**src/rtl/rv_fetch_pkg.sv**
```systemverilog
// rv_fetch_pkg: shared types and helpers for the instruction-fetch front end.
//   ILEN          - instruction / address width
//   FETCH_ENTRY_W - width of one prefetch FIFO entry {pc, instr}
//   PC_STEP       - byte distance between sequential instruction words
//   align_pc()    - clears the byte-offset bits of a PC
package rv_fetch_pkg;

    localparam int ILEN          = 32;
    localparam int FETCH_ENTRY_W = 64;
    localparam logic [ILEN-1:0] PC_STEP = 32'd4;

    typedef struct packed {
        logic [ILEN-1:0] pc;
        logic [ILEN-1:0] instr;
    } fetch_entry_t;

    function automatic logic [ILEN-1:0] align_pc(input logic [ILEN-1:0] pc);
        return {pc[ILEN-1:2], 2'b00};
    endfunction

endpackage

```
**src/rtl/fetch_fifo.sv**
```systemverilog
// fetch_fifo: synchronous FIFO with flush, occupancy count and registered head.
//   clk_i, rst_n_i - clock, synchronous active-low reset (storage cleared too)
//   flush_i        - drop all entries (wins over push/pop)
//   push_i, data_i - write an entry
//   pop_i          - consume the head; ignored when empty
//   valid_o        - head valid
//   data_o         - head entry, read straight from the storage registers
//   count_o        - number of valid entries
module fetch_fifo
    import rv_fetch_pkg::*;
#(
    parameter int WIDTH = FETCH_ENTRY_W,
    parameter int DEPTH = 4
) (
    input  logic                   clk_i,
    input  logic                   rst_n_i,
    input  logic                   flush_i,
    input  logic                   push_i,
    input  logic [WIDTH-1:0]       data_i,
    input  logic                   pop_i,
    output logic                   valid_o,
    output logic [WIDTH-1:0]       data_o,
    output logic [$clog2(DEPTH):0] count_o
);

    localparam int AW = $clog2(DEPTH);
    localparam int CW = AW + 1;

    logic [WIDTH-1:0] mem_r [DEPTH];
    logic [AW-1:0]    rd_ptr_r;
    logic [AW-1:0]    wr_ptr_r;
    logic [CW-1:0]    count_r;
    logic             pop_eff_s;

    // A pop on an empty FIFO is a no-op, so push+pop on empty is simply a push.
    assign pop_eff_s = pop_i && (count_r != '0);

    // Storage, pointers and occupancy.
    always_ff @(posedge clk_i) begin
        if (!rst_n_i) begin
            for (int i = 0; i < DEPTH; i++) begin
                mem_r[i] <= '0;
            end
            rd_ptr_r <= '0;
            wr_ptr_r <= '0;
            count_r  <= '0;
        end else if (flush_i) begin
            rd_ptr_r <= '0;
            wr_ptr_r <= '0;
            count_r  <= '0;
        end else begin
            if (push_i) begin
                mem_r[wr_ptr_r] <= data_i;
                wr_ptr_r        <= wr_ptr_r + AW'(1'b1);
            end
            if (pop_eff_s) begin
                rd_ptr_r <= rd_ptr_r + AW'(1'b1);
            end
            case ({push_i, pop_eff_s})
                2'b10:   count_r <= count_r + CW'(1'b1);
                2'b01:   count_r <= count_r - CW'(1'b1);
                default: count_r <= count_r;
            endcase
        end
    end

    assign valid_o = (count_r != '0);
    assign data_o  = mem_r[rd_ptr_r];
    assign count_o = count_r;

    fetch_fifo_checker #(
        .DEPTH (DEPTH),
        .CW    (CW)
    ) u_checker (
        .clk_i   (clk_i),
        .rst_n_i (rst_n_i),
        .flush_i (flush_i),
        .push_i  (push_i),
        .pop_i   (pop_eff_s),
        .count_i (count_r)
    );

endmodule

```
**src/rtl/fetch_fifo_checker.sv**
```systemverilog
// fetch_fifo_checker: protocol assertions for fetch_fifo.
//   clk_i, rst_n_i        - clock, synchronous active-low reset
//   flush_i, push_i       - FIFO control as seen by the FIFO
//   pop_i                 - effective pop (head was valid and consumed)
//   count_i               - current occupancy
module fetch_fifo_checker #(
    parameter int DEPTH = 4,
    parameter int CW    = 3
) (
    input logic          clk_i,
    input logic          rst_n_i,
    input logic          flush_i,
    input logic          push_i,
    input logic          pop_i,
    input logic [CW-1:0] count_i
);

    localparam logic [CW-1:0] FULL_C = CW'(DEPTH);

    // A push into a full FIFO without a same-cycle pop would overwrite the head.
    a_no_overflow: assert property (@(posedge clk_i) disable iff (!rst_n_i)
        !(push_i && !pop_i && !flush_i && (count_i == FULL_C)));

    // Occupancy can never exceed the number of entries.
    a_count_bound: assert property (@(posedge clk_i) disable iff (!rst_n_i)
        count_i <= FULL_C);

endmodule

```
**src/rtl/rv_fetch_unit.sv**
```systemverilog
// rv_fetch_unit: instruction-fetch front end with multiple outstanding requests.
//   clk_i, rst_n_i          - clock, synchronous active-low reset
//   i_req_o, i_addr_o       - fetch request and word-aligned address
//   i_gnt_i                 - memory accepted the request this cycle
//   i_rvalid_i, i_rdata_i   - in-order response
//   redirect_i/_pc_i        - taken branch/jump: flush and refetch from new PC
//   instr_valid_o/_o/_pc_o  - prefetch FIFO head towards decode
//   instr_ready_i           - decode consumes the head on valid & ready
module rv_fetch_unit
    import rv_fetch_pkg::*;
#(
    parameter logic [31:0] RESET_PC = 32'h0000_0000,
    parameter int          DEPTH    = 4
) (
    input  logic        clk_i,
    input  logic        rst_n_i,
    output logic        i_req_o,
    output logic [31:0] i_addr_o,
    input  logic        i_gnt_i,
    input  logic        i_rvalid_i,
    input  logic [31:0] i_rdata_i,
    input  logic        redirect_i,
    input  logic [31:0] redirect_pc_i,
    output logic        instr_valid_o,
    output logic [31:0] instr_o,
    output logic [31:0] instr_pc_o,
    input  logic        instr_ready_i
);

    localparam int CW = $clog2(DEPTH) + 1;
    localparam logic [CW:0]   CREDIT_LIMIT = (CW + 1)'(DEPTH);
    localparam logic [CW-1:0] CNT_ONE      = CW'(1'b1);

    logic [ILEN-1:0] fpc_r, fpc_next_s;
    logic [ILEN-1:0] rsp_pc_r, rsp_pc_next_s;
    logic [CW-1:0]   outstanding_r, outstanding_next_s;
    logic [CW-1:0]   discard_r, discard_next_s;
    logic [CW-1:0]   fifo_count_s;
    logic [CW:0]     credit_used_s;
    logic            req_s, gnt_s, drop_s, push_s, pop_s, head_valid_s;
    fetch_entry_t    push_entry_s, head_entry_s;

    // In-flight requests plus buffered entries never exceed the FIFO size,
    // which is what makes a push into a full FIFO impossible.
    assign credit_used_s = {1'b0, outstanding_r} + {1'b0, fifo_count_s};
    assign req_s  = rst_n_i && !redirect_i && (credit_used_s < CREDIT_LIMIT);
    assign gnt_s  = req_s && i_gnt_i;
    // A response arriving with a redirect is stale whatever the discard count.
    assign drop_s = i_rvalid_i && (redirect_i || (discard_r != '0));
    assign push_s = i_rvalid_i && !drop_s;
    assign pop_s  = head_valid_s && instr_ready_i;
    assign push_entry_s = '{pc: rsp_pc_r, instr: i_rdata_i};

    // Next-state for fetch PC, response PC, outstanding and discard counters.
    always_comb begin
        fpc_next_s         = fpc_r;
        rsp_pc_next_s      = rsp_pc_r;
        outstanding_next_s = outstanding_r;
        discard_next_s     = discard_r;
        case ({gnt_s, i_rvalid_i})
            2'b10:   outstanding_next_s = outstanding_r + CNT_ONE;
            2'b01:   outstanding_next_s = outstanding_r - CNT_ONE;
            default: outstanding_next_s = outstanding_r;
        endcase
        if (redirect_i) begin
            fpc_next_s    = align_pc(redirect_pc_i);
            rsp_pc_next_s = align_pc(redirect_pc_i);
            // No grant is possible here, so everything still in flight is stale.
            if (i_rvalid_i) begin
                discard_next_s = outstanding_r - CNT_ONE;
            end else begin
                discard_next_s = outstanding_r;
            end
        end else begin
            if (gnt_s) begin
                fpc_next_s = fpc_r + PC_STEP;
            end else begin
                fpc_next_s = fpc_r;
            end
            if (push_s) begin
                rsp_pc_next_s = rsp_pc_r + PC_STEP;
            end else begin
                rsp_pc_next_s = rsp_pc_r;
            end
            if (drop_s) begin
                discard_next_s = discard_r - CNT_ONE;
            end else begin
                discard_next_s = discard_r;
            end
        end
    end

    // Fetch state registers.
    always_ff @(posedge clk_i) begin
        if (!rst_n_i) begin
            fpc_r         <= RESET_PC;
            rsp_pc_r      <= RESET_PC;
            outstanding_r <= '0;
            discard_r     <= '0;
        end else begin
            fpc_r         <= fpc_next_s;
            rsp_pc_r      <= rsp_pc_next_s;
            outstanding_r <= outstanding_next_s;
            discard_r     <= discard_next_s;
        end
    end

    fetch_fifo #(
        .WIDTH (FETCH_ENTRY_W),
        .DEPTH (DEPTH)
    ) u_fifo (
        .clk_i   (clk_i),
        .rst_n_i (rst_n_i),
        .flush_i (redirect_i),
        .push_i  (push_s),
        .data_i  (push_entry_s),
        .pop_i   (pop_s),
        .valid_o (head_valid_s),
        .data_o  (head_entry_s),
        .count_o (fifo_count_s)
    );

    assign i_req_o       = req_s;
    assign i_addr_o      = fpc_r;
    assign instr_valid_o = head_valid_s;
    assign instr_o       = head_entry_s.instr;
    assign instr_pc_o    = head_entry_s.pc;

endmodule

```
**config.mk**
```make
export PLATFORM = asap7
export DESIGN_NAME = rv_fetch_unit
export DESIGN_NICKNAME = d
export VERILOG_FILES = /design/src/rtl/rv_fetch_pkg.sv /design/src/rtl/fetch_fifo.sv /design/src/rtl/fetch_fifo_checker.sv /design/src/rtl/rv_fetch_unit.sv
export SDC_FILE = /design/constraint.sdc
export NUM_CORES = 1
export LEC_CHECK = 0
export ABC_AREA = 1
export BUFFER_PORTS_ARGS = -buffer_cell BUFx4_ASAP7_75t_R
export CORE_UTILIZATION = 54
export CORNER = WC
export CTS_CLUSTER_SIZE = 40
export DETAILED_ROUTE_END_ITERATION = 10
export GPL_ROUTABILITY_DRIVEN = 0
export GPL_TIMING_DRIVEN = 0
export PLACE_DENSITY = 0.81
export SYNTH_ARGS = -nofsm -noshare
export SYNTH_HDL_FRONTEND = slang
export SYNTH_SLANG_ARGS = --single-unit
```
**constraint.sdc**
```tcl
# times in ps, capacitances in fF
create_clock -name clk_i -period 400 [get_ports clk_i]
set_input_delay 0 -clock clk_i [delete_from_list [all_inputs] [get_ports clk_i]]
set_output_delay 0 -clock clk_i [all_outputs]
set_load 1 [all_outputs]
```
==> results.md <==
- Status: finished with violations
- Failing checks: setup timing
- # rows: 78
- WP data required: 400 ps
- Ant diodes: 0
- Crit share post-route: 119%
- DP HPWL: 4200 um
- Starting density of the core: 54.3%
- Drt first pass iters: 4
- Unique masters post-synth: 33
- Die X: 23.2 um
- Fin. max-slew vios: 0
- Total GRT Usage: 13.5%
- Post-synth ARST share: 0%
- Final WL: 6160 um
- CP arrival: 477 ps
- Crit Path Category: flip-flop to output pin
- Max-Slew Margin vs Limit: 58.9%
- Gr ovfl total: 0
- Worst Hold Launch: instr_ready_i
- Worst Hold Path Cells: 6
- Pwr dens: 5680 nW/um^2
- Core box area: 445 sq um
- Number of global-route vias before repair: 18000
- Crit end category: output pin
- Post-Route Skew: 10.6 ps
- Worst R2R End: u_fifo.count_o[0]$_SDFFE_PP0P_
- RSZ-0062 raised after global routing: yes
- DR iter-0 viols: 222
- CTS sink cnt: 323
- Period minus WS final: 477 ps
- Seq/Total Area, Yosys: 39.0%
- R2r startpoint: discard_r[1]$_SDFFE_PN0P_
- FF-to-FF path depth: 9
- DRC: 0
- VDD IR max: 3850 uV
- Most frequent cells in the layout: BUFx2, DFFHQNx1, AO21x1
- Num ports: 168
- Post-synthesis cell area: 242 sq um
- Most common cell after layout, fill and taps aside: BUFx2
- Predominant post-synthesis flop cell: DFFHQNx1
- Yosys top cell by area: DFFHQNx1
- CTS buffer count: 42
- Fin Setup TNS: -4316 ps
- Cells after Synth: 1903
- DIE AREA: 536 sq um
- YS warnings: 1
- Worst setup margin: -77.0 ps
- DR vias: 19300
- Pleak: 4350 nW
- Area grow syn2layout: 27.5%
- Worst reg-to-reg setup slack: -17 ps
- Pre-CTS WS: -92.9 ps
- First-pass GRT wire length: 9330 um
- H-tree depth: 2
- Die Y: 23.2 um
- Port bufs: 159
- Wire per inst: 2.33 um
- Synthesized flop and latch total: 323
- Synth area leaders: DFFHQNx1, AO21x1, NAND2x1, OAI21x1, OAI22x1
- Vias per cell: 7.29
- Hold Crit Class: primary input to flip-flop
- CP Max Fanout: 10
- Share of cells above drive strength 1: 36.0%
- Clock Path Buffers: 3
- Clock Tree Root: BUFx4
- Mean Syn Cell Area: 0.127 sq um
- Area share of the largest cell type after synthesis: 39.0%
- MaxCap Viol Count: 0
- Setup violators final: 66
- Hold endpoint: u_fifo.rd_ptr_r[1]$_SDFFE_PP0P_
- Post-route ant nets: 0
- Worst-Skew Late Latency: 148 ps
- Final nets: 2524
- Fmax: 2100 MHz
- # fillers: 1951
- Worst-margin pin slew: 132 ps
- Final Hold Viols: 0
- TritonCTS clock tree: done
- Worst-path clk slew: 22 ps
- Critical Path Start Type: flip-flop
- Pin count of the biggest net entering global routing: 12
layer usage:
metal	up-vias	global-route usage [%]	wire length [um]
M7	-	0	0
M6	0	0	0
M5	0	2.25	141
M4	155	3.63	729
M3	1265	29.6	3200
M2	10400	29.6	2090
M1	7478	-	-
final cells by class:
class	count	area [sq um]	share of cell area (%)
multi-input cells	1242	129	41.9
flip-flops and latches	323	94.2	30.6
repair buffers	505	42.6	13.8
plain buffers	151	18.0	5.85
clock buffers	73	10.5	3.40
inverters	184	8.56	2.78
well taps	156	4.55	1.48
clock inverters	2	0.175	0.0568
tie cells	4	0.175	0.0568
repair inverters	1	0.117	0.0379
worst max-delay path: stages (launching register included):
cell      delay [ps]
DFFHQNx1          82
BUFx6f            43
BUFx2             57
AO21x1            41
AO21x1            36
NAND2x1           24
BUFx4             39
state kept, by name, summed over array words and instances, names as in the netlist, named ones only:
signal	flops
outstanding_r	3
u_fifo.rd_ptr_r	2
i_addr_o	30
u_fifo.mem_r	248
discard_r	3
u_fifo.count_o	3
u_fifo.wr_ptr_r	2
rsp_pc_r	30
repair_timing:
action,CTS,global route
cloned,2,3
pin swaps,16,17
resized for setup,196,89
hold buffers,271,19
endpoints found under the hold margin,213,23
setup endpoints to repair,366,302
setup buffers,33,19
power by group:
part / internal, mW / switching (mW) / leakage, nW
Sequential: 0.780 / 0.0164 / 829
Clock: 0.376 / 0.275 / 192
Combinational: 0.150 / 0.148 / 3330
Total: 1.31 / 0.439 / 4350
worst max-delay path by stage:
| stage | from | to | slack (ps) | depth (start not counted) |
|---|---|---|---|---|
| after global routing | flip-flop | instr_pc_o[13] | -103 | 7 |
| after floorplan | discard_r[0]$_SDFFE_PN0P_ | u_fifo.count_o[0]$_SDFFE_PP0P_ | -15 | 8 |
| after detailed placement | discard_r[0]$_SDFFE_PN0P_ | u_fifo.mem_r[3][31]$_DFFE_PP_ | -93 | 6 |
| after global placement | discard_r[0]$_SDFFE_PN0P_ | u_fifo.mem_r[3][37]$_DFFE_PP_ | -88 | 6 |
| final | flip-flop | instr_pc_o[22] | -77 | 6 |
| after CTS | flip-flop | instr_pc_o[23] | -78 | 7 |
through the flow:
| step | total power, mW | util, % | hold slack, ps | cell area, sq um | cells |
|---|---|---|---|---|---|
| finish | 1.75 | 69.3 | 7.90 | 308 | 2641 |
| detailed placement | 1.05 | 59.1 | 53.6 | 263 | 2221 |
| global placement | 1.05 | 59.1 | 53.1 | 263 | 2221 |
| CTS | 1.73 | 67.9 | 0.00136 | 302 | 2602 |
| global route | 1.79 | 69.3 | -0.234 | 308 | 2641 |
| floorplan | 0.985 | - | 13.7 | 242 | 1906 |
synthesized netlist by cell type, types with 2 or more instances:
cell,count
INVx3,3
BUFx6f,4
NAND2x1,219
INVx2,2
XNOR2x2,3
OR2x2,3
DFFHQNx1,323
NAND2x2,3
AO21x1,276
OR3x1,117
NAND3x1,18
NOR2x1,126
XOR2x2,24
NOR3x1,6
AO22x1,54
BUFx3,20
OA211x2,2
INVx1,179
AND3x1,9
AOI221x1,2
OA21x2,52
OAI21x1,148
AND4x1,2
AND2x2,31
AOI21x1,55
BUFx2,128
OAI22x1,88
cells by family after synthesis:
logic type | count (synthesis) | synth area share (%)
AOI/OAI and AO/OA | 678 | 30.6
and+or+nand+nor | 537 | 20.4
xor gates and xnor gates | 27 | 1.79
DFF | 323 | 39.0
buffers and inverters | 337 | 8.25
other | 1 | 0.0181
Power figures use the tool's default switching activity.
